--- config.mk ---
export PLATFORM = ihp-sg13g2
export DESIGN_NAME = instr_encoder
export DESIGN_NICKNAME = d
export VERILOG_FILES = /design/src/rtl/instr_encoder_pkg.sv /design/src/rtl/instr_encoder_field_pack.sv /design/src/rtl/instr_encoder.sv
export SDC_FILE = /design/constraint.sdc
export NUM_CORES = 1
export LEC_CHECK = 0
export ABC_AREA = 1
export BUFFER_PORTS_ARGS = -buffer_cell sg13g2_buf_2
export CORE_ASPECT_RATIO = 2
export CORE_UTILIZATION = 40
export CTS_CLUSTER_DIAMETER = 120
export DETAILED_ROUTE_END_ITERATION = 16
export PLACE_DENSITY = 0.76
export SLEW_MARGIN = 20
export SYNTH_ARGS = -nofsm -noshare
export SYNTH_HDL_FRONTEND = slang
export SYNTH_SLANG_ARGS = --single-unit
--- constraint.sdc ---
create_clock -name clk -period 1.3 [get_ports clk]
set_clock_uncertainty 0.1 [all_clocks]
set_input_delay 0.065 -clock clk [delete_from_list [all_inputs] [get_ports clk]]
set_output_delay 0.065 -clock clk [all_outputs]
set_load 0.05 [all_outputs]
--- src/rtl/instr_encoder_pkg.sv ---
// -----------------------------------------------------------------------------
// instr_encoder_pkg
// Shared processor-wide definitions used by the instruction encoder and the
// instruction field decoder.
//   - FMT_* : 2-bit instruction format selector codes (R, I, J, illegal)
//   - *_MSB/*_LSB : bit positions of the MIPS instruction fields
//   - enc_state_e : encoder session state (IDLE, RUN, DONE)
// -----------------------------------------------------------------------------
package instr_encoder_pkg;

    // Format selector codes.
    localparam logic [1:0] FMT_R   = 2'b00;
    localparam logic [1:0] FMT_I   = 2'b01;
    localparam logic [1:0] FMT_J   = 2'b10;
    localparam logic [1:0] FMT_BAD = 2'b11;

    // Field positions within a 32-bit instruction word. The decoder slices
    // with the same constants, so an encoded word always decodes back to its
    // fields.
    localparam int OPC_MSB   = 31;
    localparam int OPC_LSB   = 26;
    localparam int RS_LSB    = 21;
    localparam int RT_LSB    = 16;
    localparam int RD_LSB    = 11;
    localparam int SHAMT_LSB = 6;

    // Encoder load-session state.
    typedef enum logic [1:0] {
        IDLE = 2'b00,
        RUN  = 2'b01,
        DONE = 2'b10
    } enc_state_e;

endpackage

--- src/rtl/instr_encoder_field_pack.sv ---
// -----------------------------------------------------------------------------
// instr_field_pack
// Purely combinational packer that turns a format selector plus the MIPS
// instruction fields into a 32-bit instruction word.
// Ports:
//   fmt_i          format selector (R/I/J/illegal)
//   opcode_i       instruction[31:26]
//   rs_i, rt_i     register fields
//   rd_i, shamt_i  R-type only
//   func_i         R-type only
//   immediate_i    I-type only
//   jump_addr_i    J-type only
//   word_o         packed instruction (0 when the format is illegal)
//   illegal_o      high when fmt_i is the illegal code
// -----------------------------------------------------------------------------
module instr_field_pack
    import instr_encoder_pkg::*;
(
    input  logic [1:0]  fmt_i,
    input  logic [5:0]  opcode_i,
    input  logic [4:0]  rs_i,
    input  logic [4:0]  rt_i,
    input  logic [4:0]  rd_i,
    input  logic [4:0]  shamt_i,
    input  logic [5:0]  func_i,
    input  logic [15:0] immediate_i,
    input  logic [25:0] jump_addr_i,
    output logic [31:0] word_o,
    output logic        illegal_o
);

    // Select the packing by format. Fields a format does not use are simply
    // not routed, so whatever the source leaves on them has no effect.
    always_comb begin
        word_o    = '0;
        illegal_o = 1'b0;
        case (fmt_i)
            FMT_R: begin
                word_o[OPC_MSB:OPC_LSB]        = opcode_i;
                word_o[RS_LSB+4:RS_LSB]        = rs_i;
                word_o[RT_LSB+4:RT_LSB]        = rt_i;
                word_o[RD_LSB+4:RD_LSB]        = rd_i;
                word_o[SHAMT_LSB+4:SHAMT_LSB]  = shamt_i;
                word_o[SHAMT_LSB-1:0]          = func_i;
            end
            FMT_I: begin
                word_o[OPC_MSB:OPC_LSB]        = opcode_i;
                word_o[RS_LSB+4:RS_LSB]        = rs_i;
                word_o[RT_LSB+4:RT_LSB]        = rt_i;
                word_o[RT_LSB-1:0]             = immediate_i;
            end
            FMT_J: begin
                word_o[OPC_MSB:OPC_LSB]        = opcode_i;
                word_o[OPC_LSB-1:0]            = jump_addr_i;
            end
            default: begin
                illegal_o = 1'b1;
            end
        endcase
    end

endmodule

--- src/rtl/instr_encoder.sv ---
// -----------------------------------------------------------------------------
// instr_encoder
// Accepts MIPS instruction fields over a valid/ready handshake, packs them into
// 32-bit R/I/J words and streams them into the instruction memory write port
// at consecutive addresses starting at BASE_ADDR.
// Ports:
//   clk, reset        clock and synchronous active-high reset
//   start             begin a load session (honoured in IDLE or DONE)
//   in_valid/in_ready field tuple handshake
//   fmt .. last       field tuple (format, fields, end-of-program marker)
//   mem_we/addr/wdata instruction memory write port (one-cycle strobe)
//   busy, done        session status (RUN / DONE)
//   err               sticky illegal-format or overflow flag
//   word_count        words written in the current session
// -----------------------------------------------------------------------------
module instr_encoder
    import instr_encoder_pkg::*;
#(
    parameter int ADDR_W    = 8,
    parameter int BASE_ADDR = 0
) (
    input  logic              clk,
    input  logic              reset,
    input  logic              start,
    input  logic              in_valid,
    output logic              in_ready,
    input  logic [1:0]        fmt,
    input  logic [5:0]        opcode,
    input  logic [4:0]        rs,
    input  logic [4:0]        rt,
    input  logic [4:0]        rd,
    input  logic [4:0]        shamt,
    input  logic [5:0]        func,
    input  logic [15:0]       immediate,
    input  logic [25:0]       jump_address,
    input  logic              last,
    output logic              mem_we,
    output logic [ADDR_W-1:0] mem_addr,
    output logic [31:0]       mem_wdata,
    output logic              busy,
    output logic              done,
    output logic              err,
    output logic [ADDR_W:0]   word_count
);

    localparam logic [ADDR_W-1:0] BASE     = ADDR_W'(BASE_ADDR);
    localparam logic [ADDR_W-1:0] ADDR_TOP = '1;

    enc_state_e        state_q, state_d;
    logic [ADDR_W-1:0] addr_q, addr_d;
    logic [ADDR_W:0]   count_q, count_d;
    logic              err_q, err_d;
    logic              we_q, we_d;
    logic [ADDR_W-1:0] waddr_q, waddr_d;
    logic [31:0]       wdata_q, wdata_d;

    logic [31:0]       packedWord;
    logic              packedIllegal;
    logic              accept;
    logic              atTop;

    instr_field_pack u_pack (
        .fmt_i       (fmt),
        .opcode_i    (opcode),
        .rs_i        (rs),
        .rt_i        (rt),
        .rd_i        (rd),
        .shamt_i     (shamt),
        .func_i      (func),
        .immediate_i (immediate),
        .jump_addr_i (jump_address),
        .word_o      (packedWord),
        .illegal_o   (packedIllegal)
    );

    assign accept = in_valid && (state_q == RUN);
    assign atTop  = (addr_q == ADDR_TOP);

    // Next-state logic. A legal accept registers the write for the following
    // cycle together with the address/count update, so the strobe, the new
    // word_count and (for a final tuple) DONE all become visible at once.
    // At the top address the pointer is frozen rather than wrapped: the block
    // leaves RUN on that accept, so no further write can use it.
    always_comb begin
        state_d = state_q;
        addr_d  = addr_q;
        count_d = count_q;
        err_d   = err_q;
        we_d    = 1'b0;
        waddr_d = waddr_q;
        wdata_d = wdata_q;
        case (state_q)
            IDLE, DONE: begin
                if (start) begin
                    state_d = RUN;
                    addr_d  = BASE;
                    count_d = '0;
                    err_d   = 1'b0;
                end
            end
            RUN: begin
                if (accept) begin
                    if (packedIllegal) begin
                        err_d = 1'b1;
                        if (last) begin
                            state_d = DONE;
                        end
                    end else begin
                        we_d    = 1'b1;
                        waddr_d = addr_q;
                        wdata_d = packedWord;
                        count_d = count_q + 1'b1;
                        if (!atTop) begin
                            addr_d = addr_q + 1'b1;
                        end
                        if (last) begin
                            state_d = DONE;
                        end else if (atTop) begin
                            state_d = DONE;
                            err_d   = 1'b1;
                        end
                    end
                end
            end
            default: begin
                state_d = IDLE;
            end
        endcase
    end

    // State and datapath registers. Reset wins over a same-edge accept, which
    // is what cancels a pending write strobe.
    always_ff @(posedge clk) begin
        if (reset) begin
            state_q <= IDLE;
            addr_q  <= BASE;
            count_q <= '0;
            err_q   <= 1'b0;
            we_q    <= 1'b0;
            waddr_q <= '0;
            wdata_q <= '0;
        end else begin
            state_q <= state_d;
            addr_q  <= addr_d;
            count_q <= count_d;
            err_q   <= err_d;
            we_q    <= we_d;
            waddr_q <= waddr_d;
            wdata_q <= wdata_d;
        end
    end

    assign in_ready   = (state_q == RUN);
    assign busy       = (state_q == RUN);
    assign done       = (state_q == DONE);
    assign err        = err_q;
    assign word_count = count_q;
    assign mem_we     = we_q;
    assign mem_addr   = waddr_q;
    assign mem_wdata  = wdata_q;

endmodule

* After elaboration in Yosys (flattened, before gate mapping) *
Cells that the tools add are included.

storage, ports and cells
  flip-flop bits (word level) = 61
  input bits = 81
  word-level logic and storage cells = 60

operators by class
  add/subtract/negate cells = 2
  eq/ne operators = 13
  multiplexer cells = 24
  bitwise operators = 2
  reductions and logical operators = 12

operators with widths
  cell                                                                     count
  32-bit case mux with 3 select lines                                      1
  8-bit 2-to-1 mux                                                         4
  9-bit 2-to-1 mux                                                         3
  9-bit case mux with 2 select lines                                       1
  8-bit case mux with 2 select lines                                       1
  2-bit 2-to-1 mux                                                         6
  5-bit AND reduction                                                      2
  9-bit by 1-bit adder with 9-bit output, second input constant            1
  8-bit by 1-bit adder with 8-bit output, second input constant            1
  8-bit equality test, second input constant                               1
  4-bit AND reduction                                                      2
  1-bit 2-to-1 mux                                                         6
  2-bit inequality test, second input constant                             3
  3-bit by 2-bit inequality test with 1-bit output, second input constant  2
  3-bit inequality test, second input constant                             2
  3-bit OR reduction                                                       2
  2-bit by 1-bit equality test with 1-bit output, second input constant    2
  2-bit equality test, second input constant                               2
  2-bit zero test                                                          2
  2-bit case mux with 2 select lines                                       1
  3-bit AND reduction                                                      1
  2-bit by 1-bit inequality test with 1-bit output, second input constant  1
  1-bit NOT                                                                2
  1-bit case mux with 2 select lines                                       1
  other kinds (3)                                                          3

* Longest topological paths before layout *
Gate-level depths: netlist of run 1.

  depth in word-level cells = 6
  mapped depth = 11
  mapped depth without buffers = 11

* Modules after synthesis *
Synthesis of run 1 repeated with hierarchy kept, for this count alone.

unflattened totals
  cell total of the unflattened synthesis = 415
  area, all modules = 6025.6 um^2

modules (own cells, without submodules)
  module            times used  cells an instance  area an instance (um^2)  seq. area each (um^2)
  instr_encoder     1           303                4989.6                   2988.3
  instr_field_pack  1           112                1036.0                   0.0

* Worst setup path after synthesis of run 1 *
No wires, ideal clock.

  path type = register -> register
  start point = register state_q[0]
  end point = register count_q[5], in the netlist word_count[5]
  setup time = 130 ps
  arrival time = 1174 ps
  data required time = 1070 ps
  setup slack = -104 ps
  cell stages (with the launch flop) = 11
  period minus slack after synthesis = 1404 ps
  cells stage by stage = dfrbpq_1 > inv_2 > nor2_2 > inv_1 > o21ai_1 > nand2_2 > nor2_1 > and2_1 > and2_1 > nor2_1 > nor3_1

between the ends
  longest elaborated chain between the ends = 4
  elaborated cells between the ends (all ways) = 11
  those cells by class = eq/ne: 5; mux: 1; reduce/logical: 5

RTL lines
  element                                                     line                  source
  start, declared                                             instr_encoder.sv:49   enc_state_e state_q, state_d;
  start signal, assigned                                      instr_encoder.sv:143  state_q <= state_d;
  2-bit by 1-bit equality test with 1-bit output (*)          -
  via busy                                                    instr_encoder.sv:40   output logic busy,
  1-bit logical AND                                           instr_encoder.sv:76   assign accept = in_valid && (state_q == RUN);
  2-bit by 1-bit inequality test with 1-bit output (no line)  -
  4-bit AND reduction (no line)                               -
  end signal, assigned                                        instr_encoder.sv:145  count_q <= count_d;
  end, declared                                               instr_encoder.sv:51   logic [ADDR_W:0] count_q, count_d;

Mark *: on every way through the listed nets, which the timed path passes. The rest lies on a longest branch.
A chain may end at the register's enable or synchronous reset.

* Worst setup path after layout of run 1 *
  start point = register addr_q[0]
  end point = register err_q, in the netlist err

between the ends
  longest elaborated chain between the ends = 3

RTL lines
  element                                                     line                  source
  start, declared                                             instr_encoder.sv:50   logic [ADDR_W-1:0] addr_q, addr_d;
  start signal, assigned                                      instr_encoder.sv:144  addr_q <= addr_d;
  8-bit equality test                                         instr_encoder.sv:77   assign atTop = (addr_q == ADDR_TOP);
  3-bit by 2-bit inequality test with 1-bit output (no line)  -
  5-bit AND reduction (no line)                               -
  end signal, assigned                                        instr_encoder.sv:146  err_q <= err_d;
  end, declared                                               instr_encoder.sv:52   logic err_q, err_d;

No other way between the ends.

==> results of run 1 <==
flip-flops by register name, indices dropped and copies added (netlist names):
name,count
mem_wdata,32
word_count,9
addr_q,8
mem_addr,8
state_q,2
err,1
mem_we,1
area by class of cell:
cell class | count | area [um^2]
tie | 61 | 443
multi-input combinational | 211 | 2040
sequential | 61 | 2990
fill | 589 | 3760
clock inverter | 3 | 16.3
inverter | 27 | 154
timing repair buffer | 247 | 2640
clock buffer | 17 | 749
worst min-delay path: cells and delay by family, from the launching register on:
family / cells / cell delay (ns)
flip-flops: 1 / 0.17
AO/OA/AOI/OAI: 1 / 0.04
buffers and inverters: 1 / 0.03
cells in the mapped netlist:
cell      count  area, um^2
nor2b_1      21         191
inv_2         2        14.5
nand3_1       5        45.4
dfrbpq_1     61        2990
a21oi_1      50         454
nand4_1       1        10.9
nor2_1       22         160
a22oi_1      10         108
tiehi         1        7.26
nand2_1      14         102
nand2b_1      1        9.07
nor2_2        2        21.8
buf_2         3        27.2
a221oi_1     16         232
inv_1        25         136
o21ai_1      52         472
a21oi_2       1        14.5
nor2b_2       1        12.7
and2_1        3        27.2
nand2_2       5        54.4
buf_1        15         109
nor3_2        2        32.7
nor3_1        5        45.4
metal layers:
metal / GRT usage (%) / share of wire, % / vias to the layer above
Metal1: - / - / 1733
Metal2: 29.4 / 61 / 1530
Metal3: 10.6 / 33 / 126
Metal4: 0.311 / 5.6 / 0
Metal5: 0 / 0 / -
cell families (layout without fill, tap and decap cells):
| kind of cell | after synthesis | in the layout | share of synthesized area, % |
|---|---|---|---|
| other | 1 | 61 | 0.138 |
| AND/OR/NAND/NOR | 82 | 82 | 13.5 |
| flip-flops | 61 | 61 | 56.7 |
| buffers and inverters | 45 | 294 | 5.44 |
| AO/OA/AOI/OAI | 129 | 129 | 24.3 |
worst min-delay path by stage:
stage,startpoint,to,slack (ns),cells past startpoint
after floorplan,reset,state_q[0],0.02,1
after global placement,reset,state_q[1],0.16,2
after detailed placement,reset,addr_q[0],0.16,2
after CTS,fmt[1],word_count[2],0.16,7
after global routing,fmt[1],state_q[1],0.19,6
final,mem_wdata[31],mem_wdata[31],0.18,2
timing repair:
action / 4_1_cts / 5_1_grt
setup buffers: 0 / 7
gates resized for setup: 0 / 17
hold endpoints to repair: 39 / 0
setup endpoints to repair: 0 / 41
hold buffers: 62 / 0
power breakdown:
part	internal, mW	switching [mW]	total (mW)
Clock	1.84	0.678	2.52
Combinational	0.315	0.362	0.677
Sequential	2.64	0.0286	2.67
Total	4.80	1.07	5.87
through the flow:
stage | utilization [%] | cell area [um^2] | TNS, ns
CTS | 69.8 | 8930 | 0
detailed placement | 55.9 | 7150 | 0
finish | 70.6 | 9040 | 0
global placement | 55.9 | 7150 | 0
global route | 70.6 | 9040 | -0.324
floorplan | - | 5720 | -0.346
==> impl_metrics.env, run 1 <==
export IMPL_cp_startpoint="addr_q[0]"
export IMPL_slew_headroom_pct=92.3
export IMPL_metal2Wirelength_um=9560
export IMPL_wl_metal3_um=5130
export IMPL_worstSetupPathType="reg -> reg"
export IMPL_r2r_end="err"
export IMPL_wl_per_cell_um=24.8
export IMPL_ant_nets=0
export IMPL_rsz0062_at_grt="yes"
export IMPL_dieArea_um2=22900
export IMPL_total_power_mw=5.87
export IMPL_worst_slack_ns=0.0482
export IMPL_failed_checks="fanout limit"
export IMPL_final_common_cell="buf_2"
export IMPL_area_growth_syn_to_layout_pct=71.4
export IMPL_first_pass_iters=4
export IMPL_port_buffers=134
export IMPL_end_kind="register"
export IMPL_syn_area_um2=5270
export IMPL_via_per_inst=5.41
export IMPL_start_util_pct=41.2
export IMPL_instances_no_fill=627
export IMPL_dpl_hpwl_um=11100
export IMPL_synthCells=318
export IMPL_crit_chain="nand2_2, nor2b_2, nand3_1, nor3_2, nand2_2, buf_1, o21ai_1, a21oi_1, nor2_1"
export IMPL_antenna_found_initial=0
export IMPL_slew_viol_final=0
export IMPL_final_setup_viol_count=0
export IMPL_cp_start_kind="register"
export IMPL_clockRootBuffer="buf_8"
export IMPL_via_count=3389
export IMPL_io_pins=135
export IMPL_synth_distinct_cells=23
export IMPL_p_leak_nw=316
export IMPL_dp_slack_ns=0.0581
export IMPL_gp_congestion=0.547
export IMPL_max_cap_violations=0
export IMPL_ys_seq_area_share_pct=56.7
export IMPL_drive_above_1_share_pct=30.1
export IMPL_grt_max_degree=17
export IMPL_htreeDepth=4
export IMPL_dp_cells=538
export IMPL_status="finished, violations left"
export IMPL_r2r_start="addr_q[0]"
export IMPL_rows=42
export IMPL_yosysWarningCount=1
export IMPL_critPathCapture="err"
export IMPL_ff2ff_path_depth=9
export IMPL_p_per_area_nw_per_um2=650
export IMPL_cpMaxStageDelayCell="dfrbpq_2"
export IMPL_final_nets=707
export IMPL_drv_fanout=1
export IMPL_fp_dieW_um=116
export IMPL_fmax_mhz=799
export IMPL_reg2reg_setup_slack_ns=0.05
export IMPL_clkTransAtPathRegs_ns=0.03
export IMPL_fp_dieH_um=197
export IMPL_initialDrtViolationCount=245
export IMPL_cts_tree="done"
export IMPL_layout_common_cells="buf_2, dlygate4sd3_1, tiehi"
export IMPL_cp_num_buf_inv=1
export IMPL_cp_top_family="simple AND/OR/NAND/NOR gates"
export IMPL_worstPathArrival_ns=1.31
export IMPL_coreArea_um2=12800
export IMPL_cp_required_ns=1.36
export IMPL_grt_pass1_vias=3230
export IMPL_drc=0
export IMPL_ys_seq_elements=61
export IMPL_cp_depth=9
export IMPL_cts_buffers=17
export IMPL_hold_worst_slack_ns=0.181
export IMPL_wl_um=15600
export IMPL_ir_drop_uv=8840
export IMPL_insertion_delay_ns=0.29
export IMPL_slowest_delay_ns=0.19
export IMPL_crit_fanout=3
export IMPL_n_tap_cell=0
export IMPL_finalCritPeriodShare_pct=96.3
export IMPL_crit_top_cell="nand2_2"
export IMPL_worst_slew_pin_slew_ns=0.194
export IMPL_cts_path_max_buffers=2
export IMPL_grt_pass1_wl_um=23200
export IMPL_cts_sinks=61
export IMPL_dr_wl_metal4_um=876
export IMPL_fin_crit_ns=1.25
export IMPL_grt_overflow=0
export IMPL_finalHoldViolCount=0
export IMPL_syn_area_per_cell_um2=16.6
export IMPL_min_path_type="reg -> reg"
export IMPL_grt_use_total_pct=9.41
export IMPL_antenna_cells=0
Power figures use the tool's default switching activity.
==> run 2: changes to the inputs <==
--- a/config.mk
+++ b/config.mk
@@ -9,8 +9,9 @@
 export BUFFER_PORTS_ARGS = -buffer_cell sg13g2_buf_2
 export CORE_ASPECT_RATIO = 2
-export CORE_UTILIZATION = 40
+export CORE_MARGIN = 20
+export CORE_UTILIZATION = 44
 export CTS_CLUSTER_DIAMETER = 120
 export DETAILED_ROUTE_END_ITERATION = 16
-export PLACE_DENSITY = 0.76
+export PLACE_DENSITY = 0.82
 export SLEW_MARGIN = 20
 export SYNTH_ARGS = -nofsm -noshare
==> constraint.sdc (replaced) <==
create_clock -name clk -period 1.3 [get_ports clk]
set_clock_uncertainty 0.1 [all_clocks]
set_input_delay 0.195 -clock clk [delete_from_list [all_inputs] [get_ports clk]]
set_output_delay 0.195 -clock clk [all_outputs]
set_load 0.05 [all_outputs]
==> run 2 against run 1 <==
  * The flow still finishes with violations (fanout limit)
  * Total power shrank 2.5%
  * Final area shrank 10%
  * Worst setup slack lost 0.00084 ns
  * Clock power is essentially flat
  * Register-to-register slack is essentially flat
  * Maximum frequency is essentially flat
  * Via count shrank 10%
  * Sequential power is essentially flat
  * Cell count shrank 8.0%
  * Critical path depth grew 1
  * Sequential cell count is the same
  * Sequential share of layout area grew 3.7 points
  * Largest cell class unchanged
  * Highest routed layer unchanged
==> impl_metrics.env, run 2 (synthesized netlist as in run 1, its figures left out) <==
export IMPL_cts_tree="done"
export IMPL_clkTransAtPathRegs_ns=0.03
export IMPL_min_path_type="in -> reg"
export IMPL_antenna_found_initial=0
export IMPL_dpl_hpwl_um=11400
export IMPL_end_kind="register"
export IMPL_hp_start="opcode[2]"
export IMPL_ff2ff_path_depth=10
export IMPL_worst_slack_ns=0.0474
export IMPL_drive_above_1_share_pct=32.2
export IMPL_finalCritPeriodShare_pct=96.4
export IMPL_fp_dieW_um=117
export IMPL_grt_pass1_vias=3040
export IMPL_ant_nets=0
export IMPL_clockRootBuffer="buf_8"
export IMPL_dp_cells=545
export IMPL_worstSetupPathType="reg -> reg"
export IMPL_wl_um=14100
export IMPL_hold_worst_slack_ns=0.0182
export IMPL_drv_fanout=1
export IMPL_instances_no_fill=577
export IMPL_fmax_mhz=798
export IMPL_cpMaxStageDelayCell="dfrbpq_1"
export IMPL_dp_slack_ns=-0.0589
export IMPL_n_tap_cell=0
export IMPL_cp_startpoint="state_q[0]"
export IMPL_grt_pass1_wl_um=21400
export IMPL_r2r_end="word_count[5]"
export IMPL_final_setup_viol_count=0
export IMPL_ir_drop_uv=6710
export IMPL_gr_max_usage_layer="Metal2"
export IMPL_dieArea_um2=22900
export IMPL_failed_checks="fanout limit"
export IMPL_fp_dieH_um=195
export IMPL_tns_ns=0
export IMPL_finalHoldViolCount=0
export IMPL_layout_common_cells="buf_2, tiehi, dfrbpq_1"
export IMPL_grt_metal2_usage_pct=26.3
export IMPL_cts_path_max_buffers=2
export IMPL_fin_crit_ns=1.25
export IMPL_insertion_delay_ns=0.29
export IMPL_grtUsagemetal4_pct=0
export IMPL_drc=0
export IMPL_crit_top_cell="nor2_2"
export IMPL_worst_slew_pin_slew_ns=0.183
export IMPL_rows=40
export IMPL_coreArea_um2=11600
export IMPL_min_to="mem_wdata[28]"
export IMPL_worstPathArrival_ns=1.31
export IMPL_crit_chain="inv_2, nor2_2, inv_2, o21ai_1, nand2_2, nor2_2, and2_1, and2_1, nor2_2, nor3_2"
export IMPL_crit_fanout=4
export IMPL_r2r_start="state_q[0]"
export IMPL_reg2reg_setup_slack_ns=0.05
export IMPL_io_pins=135
export IMPL_largest_register_ffs=32
export IMPL_hold_path_depth=3
export IMPL_cp_num_buf_inv=2
export IMPL_rsz0062_at_grt="yes"
export IMPL_initialDrtViolationCount=185
export IMPL_antenna_cells=0
export IMPL_slew_headroom_pct=92.7
export IMPL_slowest_delay_ns=0.19
export IMPL_cp_start_kind="register"
export IMPL_status="finished, violations left"
export IMPL_grt_overflow=0
export IMPL_final_nets=657
export IMPL_p_leak_nw=276
export IMPL_max_cap_violations=0
export IMPL_grt_util_metal3_pct=10.4
export IMPL_cts_sinks=61
export IMPL_grt_max_degree=17
export IMPL_first_pass_iters=4
export IMPL_port_buffers=134
export IMPL_cts_buffers=17
export IMPL_slew_viol_final=0
export IMPL_cp_top_family="simple AND/OR/NAND/NOR gates"
export IMPL_cp_required_ns=1.36
export IMPL_via_count=3048
export IMPL_p_per_area_nw_per_um2=704
export IMPL_via_per_inst=5.28
export IMPL_wl_per_cell_um=24.4
export IMPL_htreeDepth=4
export IMPL_area_growth_syn_to_layout_pct=54.1
export IMPL_start_util_pct=45.4
export IMPL_gp_congestion=0.565
export IMPL_final_common_cell="buf_2"
export IMPL_grt_use_total_pct=8.67
==> run 2: cell types whose count changed in the layout (fill, tap and decap cells not counted), moves of 3 or more <==
cell / delta
a21oi_2: -3
dlygate4sd3_1: -59
a21oi_1: +3
buf_1: +8
==> run 2: stage by stage <==
| step | cell area (um^2) | utilization, % | power, mW |
|---|---|---|---|
| final | 8130 | 70.0 | 5.72 |
| after global routing | 8130 | 70.0 | 5.88 |
| after CTS | 8020 | 69.0 | 5.74 |
| after detailed placement | 7200 | 62.0 | 3.21 |
| after global placement | 7200 | 62.0 | 3.19 |
| after floorplan | 5720 | - | 2.98 |
==> run 2: worst reg2reg max path, stage by stage, from the launching register on <==
cell	delay (ns)
dfrbpq_1	0.19
inv_2	0.04
nor2_2	0.06
inv_2	0.05
o21ai_1	0.15
nand2_2	0.12
nor2_2	0.09
and2_1	0.10
and2_1	0.10
nor2_2	0.04
nor3_2	0.08
==> run 2: power by group <==
group	internal, mW	switching (mW)
Sequential	2.64	0.0265
Clock	1.84	0.672
Combinational	0.198	0.340
Total	4.68	1.04
==> run 2: worst max-delay path by stage <==
| stage | to | slack, ns | depth (start not counted) |
|---|---|---|---|
| 3_5_place_dp | mem_wdata[4] | -0.06 | 10 |
| 5_1_grt | word_count[5] | -0.04 | 10 |
| 3_3_place_gp | mem_wdata[5] | 0.0002 | 10 |
| 2_1_floorplan | word_count[5] | -0.06 | 10 |
| 4_1_cts | mem_wdata[4] | 0.02 | 10 |
| 6_report | word_count[5] | 0.05 | 10 |
==> run 2: per-layer routing <==
| metal | up-vias | wire length (um) |
|---|---|---|
| Metal1 | 1623 | - |
| Metal2 | 1348 | 8450 |
| Metal3 | 77 | 4800 |
| Metal4 | 0 | 824 |
| Metal5 | - | 0 |
==> run 2: what timing repair did <==
item,4_1_cts,5_1_grt
hold endpoints to repair,8,0
hold buffers,3,0
setup buffers,0,9
endpoints found under the setup margin,0,31
gates resized for setup,0,13
==> run 2: final cells by class <==
cell class                      instances  area (um^2)
Timing Repair Buffer                  197         1750
Clock buffer                           17          749
Multi-Input combinational cell        211         2020
Tie cell                               61          443
Inverter                               27          156
Clock inverter                          3         16.3
Fill cell                             573         3490
Sequential cell                        61         2990
==> run 3: changes to the inputs <==
BUFFER_PORTS_ARGS = unset   (was -buffer_cell sg13g2_buf_2)
CORE_UTILIZATION = 55   (was 44)
DONT_BUFFER_PORTS = 1   (was unset)
==> run 3 against run 2 <==
  * The flow finishes with violations (fanout limit, setup timing)
  * First-iteration DRC count increased by 52%
  * Non-clock buffer count decreased by 78
  * Largest power group unchanged
  * Total power decreased by 18%
  * Sequential share of layout area increased by 2.9 points
  * Count of clock-buffer cells in the layout unchanged
  * Core utilization increased by 13 points
  * Final area decreased by 7.4%
==> impl_metrics.env, run 3 (synthesized netlist as in run 1, its figures left out) <==
export IMPL_slew_headroom_pct=88.6
export IMPL_grt_overflow=0
export IMPL_worstPathArrival_ns=1.41
export IMPL_htreeDepth=4
export IMPL_port_buffers=0
export IMPL_p_per_area_nw_per_um2=626
export IMPL_status="finished, violations left"
export IMPL_cp_required_ns=1.40
export IMPL_p_leak_nw=163
export IMPL_fmax_mhz=765
export IMPL_via_per_inst=6.30
export IMPL_p_sw_mw=0.914
export IMPL_rows=35
export IMPL_place_area_um2=5990
export IMPL_layout_common_cells="dlygate4sd3_1, tiehi, dfrbpq_1"
export IMPL_crit_chain="inv_2, nor2_2, inv_2, nor2_1, nand2_2, buf_1, buf_1, o21ai_1, a21oi_1"
export IMPL_finalHoldViolCount=0
export IMPL_cts_tree="done"
export IMPL_slowest_delay_ns=0.19
export IMPL_antenna_cells=0
export IMPL_drive_above_1_share_pct=12.0
export IMPL_cts_buffers=17
export IMPL_finalCritPeriodShare_pct=101
export IMPL_end_kind="register"
export IMPL_grt_max_degree=17
export IMPL_fillers=312
export IMPL_cp_num_buf_inv=4
export IMPL_io_pins=135
export IMPL_seqPwrFrac_pct=59.3
export IMPL_slew_viol_final=0
export IMPL_failed_checks="fanout limit, setup timing"
export IMPL_final_common_cell="dlygate4sd3_1"
export IMPL_wl_per_cell_um=31.7
export IMPL_start_util_pct=58.1
export IMPL_wl_um=15800
export IMPL_fin_crit_ns=1.31
export IMPL_cp_top_family="buffers and inverters"
export IMPL_grt_use_total_pct=11.2
export IMPL_max_cap_violations=0
export IMPL_fp_dieW_um=109
export IMPL_largest_register_ffs=32
export IMPL_cpMaxStageDelayCell="dfrbpq_2"
export IMPL_r2r_start="state_q[0]"
export IMPL_worst_slack_ns=-0.00729
export IMPL_grt_pass1_wl_um=22400
export IMPL_crit_fanout=8
export IMPL_clkTransAtPathRegs_ns=0.03
export IMPL_cts_path_max_buffers=2
export IMPL_postLayoutCellArea_um2=7520
export IMPL_fp_dieH_um=178
export IMPL_n_tap_cell=0
export IMPL_drv_fanout=1
export IMPL_area_growth_syn_to_layout_pct=42.7
export IMPL_tns_ns=-0.00729
export IMPL_dieArea_um2=19500
export IMPL_coreArea_um2=9080
export IMPL_p_int_mw=3.80
export IMPL_cp_startpoint="state_q[0]"
export IMPL_rsz0062_at_grt="yes"
export IMPL_final_setup_viol_count=1
export IMPL_min_path_type="in -> reg"
export IMPL_first_pass_iters=4
export IMPL_cts_sinks=61
export IMPL_worst_slew_pin_slew_ns=0.286
export IMPL_grt_pass1_vias=2938
export IMPL_hp_start="start"
export IMPL_drc=0
export IMPL_cp_start_kind="register"
export IMPL_total_power_mw=4.71
export IMPL_dpl_hpwl_um=10200
export IMPL_worstSetupPathType="reg -> reg"
export IMPL_antenna_found_initial=0
export IMPL_initialDrtViolationCount=281
export IMPL_final_nets=579
export IMPL_ant_nets=0
export IMPL_clkPwrFrac_pct=31.3
export IMPL_via_count=3145
export IMPL_swShare_pct=19.4
export IMPL_gp_congestion=0.625
export IMPL_insertion_delay_ns=0.33
export IMPL_clockRootBuffer="buf_4"
export IMPL_p_comb_share_pct=9.4
export IMPL_ir_drop_uv=4720
[run 3: worst paths after layout]
| path | slack [ns] | cells after the start | to |
|---|---|---|---|
| max | -0.007 | 9 | mem_wdata[27] |
| max reg2reg | -0.007 | 9 | mem_wdata[27] |
| min | 0.05 | 3 | state_q[0] |
| min reg2reg | 0.22 | 2 | mem_addr[4] |
[run 3: cell type report]
type                       count  area [um^2]  share of cell area [%]
timing repair buffer         119         1490                    19.7
inverter                      27          160                    2.12
tie                           61          443                    5.88
sequential                    61         2990                    39.8
clock inverter                 3         16.3                   0.217
multi-input combinational    211         2030                    27.0
clock buffer                  17          392                    5.21
[run 3: stage by stage]
stage	hold slack [ns]	cells	util, %	setup slack, ns
2_1_floorplan	0.148	378	-	-0.0563
6_report	0.0492	499	82.9	-0.00729
4_1_cts	0.0350	494	81.6	0.0160
3_5_place_dp	0.155	412	65.9	0.0180
3_3_place_gp	0.153	412	65.9	0.0649
5_1_grt	0.0377	499	82.9	-0.0864
[run 3: worst register-to-register path: stages, from the launching register on]
cell and delay, ns:
dfrbpq_2 0.19, inv_2 0.03, nor2_2 0.07, inv_2 0.05, nor2_1 0.09, nand2_2 0.09, buf_1 0.14, buf_1 0.17
o21ai_1 0.16, a21oi_1 0.08
[run 3: power by group through the flow]
stage | clock, mW | combinational (mW) | sequential (mW)
6_report | 1.47 | 0.445 | 2.79
5_1_grt | 1.56 | 0.481 | 2.80
4_1_cts | 1.47 | 0.397 | 2.79
3_5_place_dp | 0 | 0.253 | 2.82
3_3_place_gp | 0 | 0.245 | 2.81
2_1_floorplan | 0 | 0.183 | 2.80
[run 3: repair_timing]
action                                 CTS  global route
hold buffers                            62             1
resized for setup                        1            23
endpoints found under the hold margin   39             1
setup endpoints to repair                2            45
pin swaps                                0             5
setup buffers                            0             4
[run 3: routing by layer]
metal	GRT usage (%)	vias to the layer above	wire length [um]
Metal1	-	1465	-
Metal2	33.8	1458	8970
Metal3	12.5	220	5240
Metal4	1.95	2	1610
Metal5	0	-	14
